## src/rtl/tristate_bus_sched.sv

```systemverilog
// tristate_bus_sched: round-robin owner scheduler for a bank of tri-state bus buffers.
// Grants one source at a time, holds its buffer enabled for HOLD cycles with data
// captured at grant, then keeps every buffer disabled for TURNAROUND cycles.
module tristate_bus_sched #(
    parameter int unsigned N_SRC      = 4,
    parameter int unsigned WIDTH      = 4,
    parameter int unsigned HOLD       = 2,
    parameter int unsigned TURNAROUND = 1
) (
    input  logic                     clk,
    input  logic                     reset,
    input  logic [N_SRC-1:0]         req,
    input  logic [N_SRC*WIDTH-1:0]   data_in,
    output logic [N_SRC-1:0]         buf_en,
    output logic [N_SRC*WIDTH-1:0]   buf_a,
    output logic [N_SRC-1:0]         ack,
    output logic                     busy
);

    localparam int unsigned PTR_W   = (N_SRC > 1) ? $clog2(N_SRC) : 1;
    localparam int unsigned CNT_MAX = (HOLD > TURNAROUND) ? HOLD : TURNAROUND;
    localparam int unsigned CNT_W   = (CNT_MAX > 1) ? $clog2(CNT_MAX) : 1;

    typedef enum logic [1:0] {
        S_IDLE  = 2'd0,
        S_DRIVE = 2'd1,
        S_TURN  = 2'd2
    } state_t;

    state_t                   r_state;
    state_t                   w_state_nxt;
    logic [CNT_W-1:0]         r_cnt;
    logic [CNT_W-1:0]         w_cnt_nxt;
    logic [PTR_W-1:0]         r_last;
    logic [PTR_W-1:0]         w_last_nxt;
    logic [N_SRC-1:0]         r_buf_en;
    logic [N_SRC-1:0]         w_buf_en_nxt;
    logic [N_SRC*WIDTH-1:0]   r_buf_a;
    logic [N_SRC*WIDTH-1:0]   w_buf_a_nxt;
    logic [N_SRC-1:0]         r_ack;
    logic [N_SRC-1:0]         w_ack_nxt;
    logic                     r_busy;
    logic                     w_busy_nxt;

    logic                     w_found;
    logic [PTR_W-1:0]         w_winner;

    // Round-robin search: first requesting source after the last owner, wrapping.
    always_comb begin
        int unsigned idx;
        w_found  = 1'b0;
        w_winner = '0;
        idx      = 0;
        for (int unsigned k = 1; k <= N_SRC; k++) begin
            idx = (32'(r_last) + k) % N_SRC;
            if (!w_found && req[PTR_W'(idx)]) begin
                w_found  = 1'b1;
                w_winner = PTR_W'(idx);
            end
        end
    end

    // Next-state and next-output logic for the IDLE -> DRIVE -> TURN cycle.
    always_comb begin
        w_state_nxt  = r_state;
        w_cnt_nxt    = r_cnt;
        w_last_nxt   = r_last;
        w_buf_en_nxt = r_buf_en;
        w_buf_a_nxt  = r_buf_a;
        w_ack_nxt    = '0;
        w_busy_nxt   = r_busy;

        case (r_state)
            S_IDLE: begin
                w_buf_en_nxt = '0;
                w_busy_nxt   = 1'b0;
                if (w_found) begin
                    w_buf_en_nxt = N_SRC'(1) << w_winner;
                    for (int unsigned i = 0; i < N_SRC; i++) begin
                        if (w_winner == PTR_W'(i)) begin
                            w_buf_a_nxt[i*WIDTH +: WIDTH] = data_in[i*WIDTH +: WIDTH];
                        end
                    end
                    w_last_nxt  = w_winner;
                    w_cnt_nxt   = CNT_W'(HOLD - 1);
                    w_busy_nxt  = 1'b1;
                    w_state_nxt = S_DRIVE;
                end
            end

            S_DRIVE: begin
                if (r_cnt == '0) begin
                    w_buf_en_nxt = '0;
                    w_ack_nxt    = N_SRC'(1) << r_last;
                    w_cnt_nxt    = CNT_W'(TURNAROUND - 1);
                    w_state_nxt  = S_TURN;
                end else begin
                    w_cnt_nxt = r_cnt - CNT_W'(1);
                end
            end

            S_TURN: begin
                w_buf_en_nxt = '0;
                if (r_cnt == '0) begin
                    w_busy_nxt  = 1'b0;
                    w_state_nxt = S_IDLE;
                end else begin
                    w_cnt_nxt = r_cnt - CNT_W'(1);
                end
            end

            default: begin
                w_buf_en_nxt = '0;
                w_busy_nxt   = 1'b0;
                w_state_nxt  = S_IDLE;
            end
        endcase
    end

    // State register; reset points the arbiter so source 0 wins first.
    always_ff @(posedge clk) begin
        if (reset) begin
            r_state <= S_IDLE;
            r_cnt   <= '0;
            r_last  <= PTR_W'(N_SRC - 1);
        end else begin
            r_state <= w_state_nxt;
            r_cnt   <= w_cnt_nxt;
            r_last  <= w_last_nxt;
        end
    end

    // Registered bus-side outputs.
    always_ff @(posedge clk) begin
        if (reset) begin
            r_buf_en <= '0;
            r_buf_a  <= '0;
            r_ack    <= '0;
            r_busy   <= 1'b0;
        end else begin
            r_buf_en <= w_buf_en_nxt;
            r_buf_a  <= w_buf_a_nxt;
            r_ack    <= w_ack_nxt;
            r_busy   <= w_busy_nxt;
        end
    end

    assign buf_en = r_buf_en;
    assign buf_a  = r_buf_a;
    assign ack    = r_ack;
    assign busy   = r_busy;

endmodule

```

## config.mk

```make
export PLATFORM = ihp-sg13g2
export DESIGN_NAME = tristate_bus_sched
export DESIGN_NICKNAME = d
export VERILOG_FILES = /design/src/rtl/tristate_bus_sched.sv
export SDC_FILE = /design/constraint.sdc
export NUM_CORES = 1
export LEC_CHECK = 0
export ABC_AREA = 1
export BUFFER_PORTS_ARGS = -buffer_cell sg13g2_buf_1
export CORE_MARGIN = 22
export CORE_UTILIZATION = 30
export DETAILED_ROUTE_END_ITERATION = 7
export PLACE_DENSITY = 0.58
export SLEW_MARGIN = 15
export SYNTH_ARGS = -nofsm -noshare
export SYNTH_HDL_FRONTEND = slang
export SYNTH_SLANG_ARGS = --single-unit
```

## constraint.sdc

```tcl
create_clock -name clk -period 2 [get_ports clk]
set_input_delay 0.4 -clock clk [delete_from_list [all_inputs] [get_ports clk]]
set_output_delay 0.4 -clock clk [all_outputs]
set_load 0.01 [all_outputs]
```

# --- Word-level counts from Yosys, hierarchy flattened ---
# Cells that the tools add are included.
classes:
  n_addsub: 5
  order_cmp: 4
  n_eq_ne: 8
  shift: 2
  n_mux: 29
  bitwise_logic: 1
  n_reduce_logical: 19
op_table:
  columns: ["operator", "count"]
  rows:
  - ["$reduce_and 3->1", 5]
  - ["$mux 2", 7]
  - ["$lt 2x3->1 const B", 4]
  - ["$mux 1", 12]
  - ["$bmux 1 s2", 4]
  - ["$mux 4", 2]
  - ["$pmux 4 s2", 1]
  - ["$shl 1x2->4 const A", 2]
  - ["$eq 2x2->1 const B", 3]
  - ["$ne 2x2->1 const B", 3]
  - ["$pmux 2 s3", 1]
  - ["$reduce_and 2->1", 3]
  - ["$add 2x1->2 const B", 2]
  - ["$add 2x2->2 const B", 2]
  - ["$eq 2x1->1 const B", 2]
  - ["$logic_not 2->1", 2]
  - ["$logic_and 1x1->1", 3]
  - ["$logic_not 1->1", 3]
  - ["$pmux 1 s3", 1]
  - ["$reduce_or 3->1", 1]
  - ["$pmux 1 s2", 1]
  - ["$reduce_bool 2->1", 1]
  - ["$reduce_or 2->1", 1]
  - ["$not 1->1", 1]
  - ["$sub 1x1->1 const B", 1]
totals:
  ff_bits: 30
  input_bits: 22
  output_inout_bits: 25
  word_cells: 78

# --- Depth between registers and ports, before layout ---
# Gate-level depths: netlist of the first run.
logic_depth:
  word_depth: 16
  depth_mapped: 14

# --- Worst setup path after synthesis of the first run ---
# OpenSTA, ideal clock, no wires.
synth_timing:
  path_type: "in2reg"
  from: "in req[2]"
  to: "reg r_buf_a[12], in the netlist buf_a[12]"
  setup_ns: 0.121
  t_arrival_ns: 1.227
  t_required_ns: 1.879
  path_slack_ns: 0.652
  cell_stages: 11
  path_cell_list: "nor2_1 > nor2_1 > nand2_1 > nand2_1 > nor2_1 > nor2_1 > a21oi_2 > buf_4 > nand3_1 > nand2b_1 > nor2b_1"
synth_between:
  elab_chain_len: 14
  elab_cells_between_ends: 24
synth_rtl:
  columns: ["element", "line", "text"]
  rows:
  - ["start: declaration", "12", "input logic [N_SRC-1:0] req,"]
  - ["$bmux 1 s2", "56", "if (!w_found && req[PTR_W'(idx)]) begin"]
  - ["$mux 1 (implied by the code)", "56", null]
  - ["$mux 1", "56", null]
  - ["$logic_not 1->1", "56", null]
  - ["$logic_and 1x1->1", "56", null]
  - ["$mux 1", "56", null]
  - ["$logic_not 1->1", "56", null]
  - ["$logic_and 1x1->1", "56", null]
  - ["$mux 1", "56", null]
  - ["$logic_not 1->1", "56", null]
  - ["$logic_and 1x1->1", "56", null]
  - ["$mux 2", "56", null]
  - ["$eq 2x2->1", "80", "if (w_winner == PTR_W'(i)) begin"]
  - ["$reduce_and 3->1 (no source line) (*)", null, null]
  - ["end signal: assignment", "142", "r_buf_a <= w_buf_a_nxt;"]
  - ["end: declaration", "38", "logic [N_SRC*WIDTH-1:0] r_buf_a;"]
# Mark *: on every way between the ends. The rest lies on a longest branch, timed or not. The select of a mux whose other input is x is not followed.
# A chain may end at the register's enable or synchronous reset.

# --- Worst setup path after layout of the first run ---
layout_timing:
  from: "reg r_last[0]"
  to: "reg r_buf_a[1], in the netlist buf_a[1]"
layout_between:
  elab_chain_len: 15
  elab_cells_between_ends: 28
layout_rtl:
  columns: ["element", "line", "text"]
  rows:
  - ["start: declaration", "34", "logic [PTR_W-1:0] r_last;"]
  - ["start signal: assignment", "125", "r_last <= PTR_W'(N_SRC - 1);"]
  - ["start signal: assignment", "129", "r_last <= w_last_nxt;"]
  - ["$add 2x1->2", "55", "idx = (32'(r_last) + k) % N_SRC;"]
  - ["$bmux 1 s2", "56", null]
  - ["$mux 1 (implied by the code)", "56", null]
  - ["$mux 1", "56", null]
  - ["$logic_not 1->1", "56", null]
  - ["$logic_and 1x1->1", "56", null]
  - ["$mux 1", "56", null]
  - ["$logic_not 1->1", "56", null]
  - ["$logic_and 1x1->1", "56", null]
  - ["$mux 1", "56", null]
  - ["$logic_not 1->1", "56", null]
  - ["$logic_and 1x1->1", "56", null]
  - ["$mux 2", "56", null]
  - ["$logic_not 2->1", "80", null]
  - ["$reduce_and 3->1 (no source line) (*)", null, null]
# Marked as above.

==> impl_summary.log, run 1 <==
[metrics] outcome: finished clean
[metrics] Util after Layout: 0.373
[metrics] H-tree levels: 3
[metrics] post-route minimum period: 1.61 ns
[metrics] Top cell by count, worst path: nor2_1
[metrics] cell type of the slowest stage on the worst timing path: dfrbpq_1
[metrics] via count of the first global-routing pass: 1478
[metrics] routability cong.: 0.512
[metrics] routed length per placed instance: 19.2 um
[metrics] Hold-fix buffers, CTS: 0
[metrics] total half-perimeter wirelength after legalization and detailed placement: 4780 um
[metrics] clock latency at the later pin of the worst-skew pair: 0.22 ns
[metrics] area leader, netlist: dfrbpq_1
[metrics] cell-by-cell listing of the critical path: buf_2, nor2_1, nor2_1, nand2_1, nand2_1, nor2_1, nand2_1, nand3_1, nor2_2, nand2_2, inv_2, nor2_1, nor2_2
[metrics] Core Rows: 26
[metrics] maximum number of pins on one net before global-route repair: 9
[metrics] maximum single-stage delay on the critical path: 0.26 ns
[metrics] Die Ht: 144 um
[metrics] Critical Path Sink Type: flop
[metrics] fraction of final layout cells sized beyond drive strength 1: 0.0741
[metrics] final instance area: 3640 um2
[metrics] Setup CP Type: flop to flop
[metrics] mean number of vias per cell: 4.78
[metrics] ports placed on the boundary: 47
[metrics] Fin. Hold Viols: 0
[metrics] startpoint kind of the worst setup timing path: flop
[metrics] TritonCTS clock tree: built
[metrics] all-layer global routing usage: 0.0410
[metrics] number of max-fanout violations in the final report: 0
[metrics] cts bufs inserted: 9
[metrics] launch instance of the worst min-delay path: buf_en[3]
[metrics] number of library cell types mapped by synthesis: 24
[metrics] Worst Slack Setup Final: 0.393 ns
[metrics] max_cap viols: 0
[metrics] Reg2Reg Depth: 13
[metrics] Data arrival, critical path: 1.71 ns
[metrics] first drt pass iteration count: 4
[metrics] total of cells resized after clock tree synthesis: 0
[metrics] core box area: 9770 um2
[metrics] Initial Util: 0.305
[metrics] Worst Clk Skew: 0.00479 ns
[metrics] final max-slew violation count: 0
[metrics] unrepaired setup endpoints after global routing: no
[metrics] worst flop-to-flop path startpoint: r_last[0]
[metrics] register clock-pin slew on the reported worst setup and hold paths: 0.04 ns
[metrics] Total Die Area: 20600 um2
[metrics] initial antenna violation count: 0
[metrics] summed instance area of the synthesized netlist: 2980 um2
[metrics] predominant post-synthesis flop cell: dfrbpq_1
[metrics] leakage power total: 384 nW
[metrics] final worst-path cycle share: 0.804
[metrics] data required time of the critical path: 2.10 ns
[metrics] mean instance size in the synthesized netlist: 14.2 um2
[metrics] DRC violation count after routing: 0
[metrics] input/output buffers: 46
[metrics] Post-Place Worst Slack: 0.348 ns
[metrics] sequential element share of the synthesized area: 0.494
[metrics] power per standard cell area: 603 nW/um2
[metrics] list of most frequent post-synthesis cells: nand2_1, dfrbpq_1, inv_1, nor2_1
[metrics] Post-CTS Setup Repair Bufs: 0
[metrics] grt ovf: 0
[metrics] via count of the routed design: 1421
[metrics] type of the worst min-delay path: flop to flop
[metrics] cells taking the most area after synthesis: dfrbpq_1, nand2_1, nor2_1, inv_1, nand3b_1
[metrics] maximum root-to-sink buffer count: 2
[metrics] worst-case headroom to the max-slew limit: 0.900
[metrics] clock sink count: 30
[metrics] transition time at the pin with the least slew margin: 0.252 ns
[metrics] Final nets: 319
[metrics] hold-critical path depth: 2
[metrics] end of the worst register-to-register path: buf_a[1]
[metrics] Final setup viols: 0
[metrics] drt initial violations: 65
[metrics] tap cell instance count: 0
[metrics] Achievable Freq: 622 MHz
[metrics] count of antenna diodes in the layout: 0
[metrics] DIE WIDTH: 144 um
[metrics] area added between synthesis and finish: 22.2%
[metrics] clock root buffer: buf_4
[metrics] Yosys Warn Count: 1
[metrics] fraction of synthesized cell area taken by the top area cell type: 0.494
[metrics] post-route antenna net violation count: 0
[metrics] reg-to-reg setup timing slack: 0.39 ns
[metrics] post-route setup TNS: 0 ns
[metrics] largest driver fanout on the critical path: 8
[metrics] Mapped Cells: 210
[metrics] wire length of the first global-routing pass: 8980 um
[metrics] synthesized flop and latch total: 30
[metrics] Max VDD drop: 0.00349 V
[metrics] cell with the most instances after synthesis: nand2_1
[metrics] worst hold path endpoint: buf_en[3]
[metrics] total placed instance area: 3500 um2
[metrics] final wirelength: 5700 um
==> flip-flops by register name (all words and copies together) (netlist names) <==
register  cells
busy          1
r_state       2
buf_a        16
r_cnt         1
r_last        2
ack           4
buf_en        4
==> how the worst max path moves through the flow <==
stage | startpoint | to | slack, ns | cells after the start
6_report | r_last[0] | buf_a[1] | 0.39 | 13
5_1_grt | r_last[0] | buf_a[5] | 0.21 | 10
4_1_cts | r_last[0] | buf_a[3] | 0.38 | 13
3_5_place_dp | req[2] | buf_a[5] | 0.35 | 9
3_3_place_gp | req[2] | buf_a[5] | 0.36 | 9
2_1_floorplan | req[2] | buf_a[12] | 0.65 | 11
==> cells by family after synthesis <==
logic type / count (synthesis) / share of synthesized area
XOR/XNOR: 2 / 0.00975
AND/OR/NAND/NOR: 128 / 0.366
AO/OA/AOI/OAI: 15 / 0.0475
buffers and inverters: 34 / 0.0804
flip-flops: 30 / 0.494
other: 1 / 0.00244
==> placed cells by master, fill, tap and decap left out <==
master / netlist / routed
nand2b_1: 8 / 8
nor2_1: 24 / 24
nor2_2: 8 / 8
buf_1: 4 / 54
nand2_1: 49 / 49
dfrbpq_1: 30 / 30
nor2b_1: 8 / 8
nor3_1: 6 / 6
o21ai_1: 5 / 5
nand4_1: 9 / 9
inv_4: 1 / 1
buf_4: 2 / 9
xor2_1: 1 / 1
a21oi_2: 1 / 1
tiehi: 1 / 30
xnor2_1: 1 / 1
nand3b_1: 8 / 8
inv_1: 24 / 26
a21oi_1: 9 / 9
nand2_2: 1 / 1
inv_2: 1 / 1
buf_2: 1 / 1
nand3_1: 7 / 7
==> metal layers <==
metal,vias up,wire [um],GRT usage
Metal4,0,54,0
Metal2,582,3070,0.0990
Metal3,15,2580,0.0685
Metal5,-,0,0
Metal1,824,-,-
==> critical path, delay by kind of cell, from the launching register on <==
kind / cells / cell delay, ns
flops: 1 / 0.26
buf+inv: 2 / 0.22
simple gates: 11 / 1.00
==> where the power goes <==
group          internal [mW]  switching, mW  total, mW
Combinational          0.311          0.517      0.828
Sequential              1.01         0.0489       1.06
Clock                  0.167          0.141      0.308
Total                   1.49          0.706       2.20
==> stage by stage <==
stage	power, mW	hold slack, ns	cells
detailed placement	1.91	0.297	286
finish	2.20	0.302	297
CTS	2.23	0.307	297
global placement	1.90	0.293	286
floorplan	1.72	0.290	239
global route	2.36	0.326	297
==> area by class of cell <==
| class | instances | area, um2 |
|---|---|---|
| Clock inverter | 2 | 10.9 |
| Clock buffer | 9 | 131 |
| Sequential cell | 30 | 1470 |
| Tie cell | 30 | 218 |
| Timing Repair Buffer | 55 | 401 |
| Multi-Input combinational cell | 145 | 1260 |
| Fill cell | 689 | 6130 |
| Inverter | 26 | 149 |
No activity file was read; power rests on OpenSTA's default activity.
==> inputs of run 2 (changes only) <==
--- a/config.mk
+++ b/config.mk
@@ -10,7 +10,7 @@
 export CORE_MARGIN = 22
 export CORE_UTILIZATION = 30
 export DETAILED_ROUTE_END_ITERATION = 7
-export PLACE_DENSITY = 0.58
+export PLACE_DENSITY = 0.6
 export SLEW_MARGIN = 15
 export SYNTH_ARGS = -nofsm -noshare
 export SYNTH_HDL_FRONTEND = slang
==> constraint.sdc (replaced) <==
create_clock -name clk -period 1.4 [get_ports clk]
set_input_delay 0.28 -clock clk [delete_from_list [all_inputs] [get_ports clk]]
set_output_delay 0.28 -clock clk [all_outputs]
set_load 0.01 [all_outputs]
==> impl_summary.log, run 2 (synthesis results as in run 1) <==
[metrics] Core Rows: 26 (unchanged)
[metrics] first drt pass iteration count: 4 (unchanged)
[metrics] final instance area: 3920 um2 (+7.6%)
[metrics] Critical Path Sink Type: flop
[metrics] leakage power total: 374 nW (-2.4%)
[metrics] combinational cell fraction of total power: 0.434 (+0.057)
[metrics] total half-perimeter wirelength after legalization and detailed placement: 4870 um (+1.8%)
[metrics] final wirelength: 6050 um (+6.2%)
[metrics] clock share of power: 0.127 (-0.013)
[metrics] area taken by multi-input logic gates: 1330 um2 (+5.5%)
[metrics] outcome: finished clean
[metrics] tap cell instance count: 0 (unchanged)
[metrics] unrepaired setup endpoints after global routing: yes
[metrics] post-route antenna net violation count: 0 (unchanged)
[metrics] Fin. Hold Viols: 0 (unchanged)
[metrics] Total Die Area: 20600 um2 (unchanged)
[metrics] clock root buffer: buf_4
[metrics] max_cap viols: 0 (unchanged)
[metrics] worst-case headroom to the max-slew limit: 0.906 (+0.00639)
[metrics] cts bufs inserted: 9 (unchanged)
[metrics] maximum number of pins on one net before global-route repair: 9 (unchanged)
[metrics] power per standard cell area: 889 nW/um2 (+47%)
[metrics] wire length of the first global-routing pass: 9420 um (+4.9%)
[metrics] final max-slew violation count: 0 (unchanged)
[metrics] number of flip-flops under the largest register name: 16 (unchanged)
[metrics] Util after Layout: 0.401 (+0.0284)
[metrics] maximum root-to-sink buffer count: 2 (unchanged)
[metrics] Initial Util: 0.305 (unchanged)
[metrics] most common cell after layout, fill and taps aside: buf_1
[metrics] clock latency at the later pin of the worst-skew pair: 0.22 ns (about the same)
[metrics] clock sink count: 30 (unchanged)
[metrics] Final nets: 338 (+6.0%)
[metrics] total of fill cells in the finished design: 654 (-5.1%)
[metrics] final worst-path cycle share: 0.946 (+0.142)
[metrics] sequential fraction of design power: 0.439 (-0.044)
[metrics] startpoint kind of the worst setup timing path: flop
[metrics] Final setup viols: 0 (unchanged)
[metrics] all-layer global routing usage: 0.0428 (+0.00181)
[metrics] routability cong.: 0.500 (-2.4%)
[metrics] post-route setup TNS: 0 ns (unchanged)
[metrics] Post-Layout Cell Count: 316 (+6.4%)
[metrics] total placed instance area: 3600 um2 (+3.0%)
[metrics] input/output buffers: 46 (unchanged)
[metrics] via count of the first global-routing pass: 1555 (+5.2%)
[metrics] Switching Share: 0.319 (-0.00230)
[metrics] register clock-pin slew on the reported worst setup and hold paths: 0.04 ns (about the same)
[metrics] largest driver fanout on the critical path: 7 (-1)
[metrics] drt initial violations: 96 (+48%)
[metrics] DIE WIDTH: 144 um (unchanged)
[metrics] Data arrival, critical path: 1.42 ns (-0.29 ns)
[metrics] fraction of final layout cells sized beyond drive strength 1: 0.158 (+0.0842)
[metrics] count of placed standard cells including taps: 298 (+4.2%)
[metrics] sequential standard cell area: 1470 um2 (+0.25%)
[metrics] DRC violation count after routing: 0 (unchanged)
[metrics] H-tree levels: 3 (unchanged)
[metrics] number of max-fanout violations in the final report: 0 (unchanged)
[metrics] net switching power: 1.11 mW (+58%)
[metrics] mean number of vias per cell: 4.64 (-3.0%)
[metrics] core box area: 9770 um2 (unchanged)
[metrics] post-route minimum period: 1.32 ns (-0.283 ns)
[metrics] via count of the routed design: 1466 (+3.2%)
[metrics] internal cell power: 2.37 mW (+59%)
[metrics] area added between synthesis and finish: 31.6%
[metrics] worst slack on hold paths: 0.197 ns (-0.105 ns)
[metrics] Die Ht: 144 um (unchanged)
[metrics] TritonCTS clock tree: built
[metrics] Setup CP Type: flop to flop
[metrics] Max VDD drop: 0.00891 V (+160%)
[metrics] top library cells by usage in the layout, fill and taps aside: buf_1, nand2_1, tiehi, dfrbpq_1, inv_1
[metrics] data required time of the critical path: 1.50 ns (-0.60 ns)
[metrics] routed length per placed instance: 19.2 um (-0.21%)
[metrics] grt ovf: 0 (unchanged)
[metrics] initial antenna violation count: 0 (unchanged)
[metrics] Achievable Freq: 755 MHz (+21%)
[metrics] count of antenna diodes in the layout: 0 (unchanged)
[metrics] Worst Clk Skew: 0.00422 ns (-0.000575 ns)
[metrics] transition time at the pin with the least slew margin: 0.236 ns (-0.0160 ns)
[metrics] type of the worst min-delay path: input port to flop
[metrics] ports placed on the boundary: 47 (unchanged)
==> run 2: cell count changes in the layout (fill, tap and decap cells not counted), moves of 2 or more <==
cell / change
nand2_2: +11
nor2_2: +5
dfrbpq_1: -2
buf_1: +13
buf_2: +2
dfrbpq_2: +2
inv_1: -2
buf_8: +3
nor2_1: -5
nand2_1: -11
==> run 2: critical path: stages, from the launching register on <==
cell and delay, ns:
dfrbpq_2 0.24, buf_8 0.10, nand2_2 0.04, nand2_2 0.06
buf_1 0.07, nand2_1 0.05, nand2_1 0.05, nand2_1 0.04
nand2_1 0.07, a21oi_2 0.12, nand3_1 0.12, buf_2 0.12
nand2b_1 0.05, nor2b_1 0.09
==> run 2: what timing repair did <==
item                       4_1_cts  5_1_grt
pin swaps                        0       16
setup buffers                    0        7
hold buffers                     0        0
gates resized for setup          1       28
setup endpoints to repair        8       24
==> run 2: routing by layer <==
layer	GRT usage	routed length [um]	vias to the layer above	share of wire
Metal1	-	-	865	-
Metal2	0.107	3410	599	0.56
Metal3	0.0686	2620	2	0.43
Metal4	0	17	0	0.0028
Metal5	0	0	-	0
==> run 2: final cells by class <==
cell class                      instances  area share
Multi-Input combinational cell        145       0.340
Inverter                               26      0.0398
Clock buffer                            9      0.0333
Timing Repair Buffer                   74       0.153
Tie cell                               30      0.0556
Clock inverter                          2     0.00278
Sequential cell                        30       0.376
==> run 2: power groups by stage <==
stage               Sequential (mW)  Combinational, mW  Clock, mW
CTS                            1.53               1.33      0.459
global placement               1.53               1.31          0
floorplan                      1.54              0.922          0
finish                         1.53               1.51      0.442
global route                   1.55               1.71      0.489
detailed placement             1.54               1.32          0
==> run 2: worst paths after layout <==
check	start	end	slack, ns	cells past startpoint
worst max-delay path	r_last[0]	buf_a[14]	0.08	13
worst min-delay path	reset	r_cnt	0.20	2
worst max register to register	r_last[0]	buf_a[14]	0.08	13
worst min register to register	buf_en[0]	buf_en[0]	0.30	2
==> run 2: per-stage QoR <==
| stage | power [mW] | setup WS (ns) |
|---|---|---|
| floorplan | 2.46 | 0.138 |
| global placement | 2.84 | -0.0105 |
| detailed placement | 2.86 | -0.0103 |
| CTS | 3.31 | 0.0355 |
| global route | 3.74 | -0.0243 |
| finish | 3.48 | 0.0758 |
==> inputs of run 3 (changes only) <==
--- a/config.mk
+++ b/config.mk
@@ -9,6 +9,7 @@
 export BUFFER_PORTS_ARGS = -buffer_cell sg13g2_buf_1
 export CORE_MARGIN = 22
 export CORE_UTILIZATION = 30
+export CTS_BUF_LIST = sg13g2_buf_16
 export DETAILED_ROUTE_END_ITERATION = 7
 export PLACE_DENSITY = 0.6
 export SLEW_MARGIN = 15
==> impl_summary.log, run 3 (synthesis results as in run 1) <==
[metrics] sequential fraction of design power: 0.360 (-0.079)
[metrics] worst setup path endpoint: buf_a[14]
[metrics] outcome: finished clean
[metrics] number of flip-flops under the largest register name: 16 (unchanged)
[metrics] maximum root-to-sink buffer count: 2 (unchanged)
[metrics] most common cell after layout, fill and taps aside: buf_1
[metrics] number of max-fanout violations in the final report: 0 (unchanged)
[metrics] type of the worst min-delay path: input port to flop
[metrics] Critical Path Sink Type: flop
[metrics] Achievable Freq: 765 MHz (+1.4%)
[metrics] area taken by multi-input logic gates: 1340 um2 (+0.68%)
[metrics] drt initial violations: 78 (-19%)
[metrics] Switching Share: 0.286 (-0.0334)
[metrics] Crit. Startpoint: r_last[0]
[metrics] Data arrival, critical path: 1.34 ns (-0.08 ns)
[metrics] startpoint kind of the worst setup timing path: flop
[metrics] Total Die Area: 20600 um2 (unchanged)
[metrics] leakage power total: 367 nW (-1.9%)
[metrics] post-route setup TNS: 0 ns (unchanged)
[metrics] Metal3 WL: 2610 um (-0.65%)
[metrics] fraction of final layout cells sized beyond drive strength 1: 0.165 (+0.00633)
[metrics] DRC violation count after routing: 0 (unchanged)
[metrics] largest driver fanout on the critical path: 7 (unchanged)
[metrics] Fin. Hold Viols: 0 (unchanged)
[metrics] ports placed on the boundary: 47 (unchanged)
[metrics] maximum number of pins on one net before global-route repair: 9 (unchanged)
[metrics] Worst Slack Setup Final: 0.0936 ns (+0.0178 ns)
[metrics] Die Ht: 144 um (unchanged)
[metrics] post-route antenna net violation count: 0 (unchanged)
[metrics] clock root buffer: buf_16
[metrics] max_cap viols: 0 (unchanged)
[metrics] tap cell instance count: 0 (unchanged)
[metrics] TritonCTS clock tree: built
[metrics] clock sink count: 30 (unchanged)
[metrics] cts bufs inserted: 9 (unchanged)
[metrics] transition time at the pin with the least slew margin: 0.239 ns (+0.00373 ns)
[metrics] Hold-fix buffers, CTS: 0 (unchanged)
[metrics] Reg2Reg Depth: 13 (unchanged)
[metrics] worst flop-to-flop path startpoint: r_last[0]
[metrics] DIE WIDTH: 144 um (unchanged)
[metrics] via count of the routed design: 1460 (-0.41%)
[metrics] total length of routed Metal4 wires: 40 um (+140%)
[metrics] Post-Place Worst Slack: -0.0103 ns (unchanged)
[metrics] combinational cell fraction of total power: 0.348 (-0.086)
[metrics] end of the worst register-to-register path: buf_a[14]
[metrics] sequential standard cell area: 1470 um2 (unchanged)
[metrics] launch instance of the worst min-delay path: reset
[metrics] clock latency at the later pin of the worst-skew pair: 0.16 ns (-0.06 ns)
[metrics] core box area: 9770 um2 (unchanged)
[metrics] routability cong.: 0.500 (unchanged)
[metrics] final max-slew violation count: 0 (unchanged)
[metrics] total half-perimeter wirelength after legalization and detailed placement: 4870 um (unchanged)
[metrics] first drt pass iteration count: 4 (unchanged)
[metrics] register clock-pin slew on the reported worst setup and hold paths: 0.02 ns (-0.02 ns)
[metrics] post-route minimum period: 1.31 ns (-0.0178 ns)
[metrics] final worst-path cycle share: 0.933 (-0.0127)
[metrics] all-layer global routing usage: 0.0430 (+0.000201)
[metrics] net switching power: 1.22 mW (+9.5%)
[metrics] count of placed standard cells including taps: 298 (unchanged)
[metrics] power per standard cell area: 1020 nW/um2 (+14%)
[metrics] Final nets: 338 (unchanged)
[metrics] Final setup viols: 0 (unchanged)
[metrics] Util after Layout: 0.429 (+0.0279)
[metrics] via count of the first global-routing pass: 1554 (-0.064%)
[metrics] data required time of the critical path: 1.44 ns (-0.06 ns)
[metrics] worst-case headroom to the max-slew limit: 0.905 (-0.00149)
[metrics] Worst Clk Skew: 0.00130 ns (-0.00292 ns)
[metrics] Setup CP Type: flop to flop
[metrics] final wirelength: 6070 um (+0.21%)
[metrics] Initial Util: 0.305 (unchanged)
[metrics] Max VDD drop: 0.0122 V (+37%)
[metrics] count of antenna diodes in the layout: 0 (unchanged)
[metrics] H-tree levels: 3 (unchanged)
[metrics] wire length of the first global-routing pass: 9400 um (-0.15%)
[metrics] reg-to-reg setup timing slack: 0.09 ns (+0.02 ns)
[metrics] input/output buffers: 46 (unchanged)
[metrics] sum of routed wire segments on Metal2: 3420 um (+0.21%)
[metrics] initial antenna violation count: 0 (unchanged)
[metrics] grt ovf: 0 (unchanged)
[metrics] area added between synthesis and finish: 40.7%
[metrics] total of fill cells in the finished design: 628 (-4.0%)
[metrics] clock share of power: 0.292 (+0.165)
[metrics] internal cell power: 3.04 mW (+28%)
[metrics] Post-Layout Cell Count: 316 (unchanged)
[metrics] total design power: 4.26 mW (+22%)
[metrics] top library cells by usage in the layout, fill and taps aside: buf_1, nand2_1, tiehi, dfrbpq_1, inv_1
[metrics] mean number of vias per cell: 4.62 (-0.41%)
[metrics] unrepaired setup endpoints after global routing: yes
[metrics] routed length per placed instance: 19.2 um (+0.21%)
[metrics] Core Rows: 26 (unchanged)
## run 3: through the flow
stage / instance area, um2 / hold slack (ns)
5_1_grt: 4190 / 0.256
6_report: 4190 / 0.261
4_1_cts: 4020 / 0.245
3_5_place_dp: 3600 / 0.297
2_1_floorplan: 3190 / 0.290
3_3_place_gp: 3600 / 0.290
## run 3: final cells by class
class | count | share of cell area
clock buffer | 9 | 0.0974
clock inverter | 2 | 0.00260
inverter | 26 | 0.0372
multi-input combinational | 145 | 0.320
sequential | 30 | 0.352
tie | 30 | 0.0520
timing repair buffer | 74 | 0.139
## run 3: repair_timing
action	in CTS	in global routing
resized for setup	1	29
setup buffers	0	7
pin swaps	0	13
setup endpoints to repair	7	22
## run 3: worst min path at each step
stage                      endpoint  slack [ns]  cells past startpoint
after floorplan               r_cnt        0.29                      2
after global placement    buf_en[0]        0.29                      2
after detailed placement  buf_en[3]        0.30                      2
after CTS                     r_cnt        0.25                      2
after global routing          r_cnt        0.26                      2
final                         r_cnt        0.26                      2
## run 3: power by group through the flow
stage / Sequential [mW] / Clock [mW] / Combinational [mW]
after detailed placement: 1.54 / 0 / 1.32
after CTS: 1.53 / 1.26 / 1.33
final: 1.53 / 1.25 / 1.48
after floorplan: 1.54 / 0 / 0.922
after global routing: 1.55 / 1.29 / 1.68
after global placement: 1.53 / 0 / 1.31
## run 3: worst max-delay path: stages (launching register included)
cell and delay (ns):
dfrbpq_2 0.23, buf_8 0.10, nand2_2 0.03, nand2_2 0.06, buf_1 0.07, nand2_1 0.05, nand2_1 0.05, nand2_1 0.04
nand2_1 0.07, a21oi_2 0.11, nand3_1 0.11, buf_2 0.12, nand2b_1 0.05, nor2b_1 0.09
## run 3: layer usage
layer / up-vias / track usage / part of all wire
Metal5: - / 0 / 0
Metal4: 0 / 0 / 0.0066
Metal3: 10 / 0.0692 / 0.43
Metal2: 584 / 0.107 / 0.56
Metal1: 866 / - / -
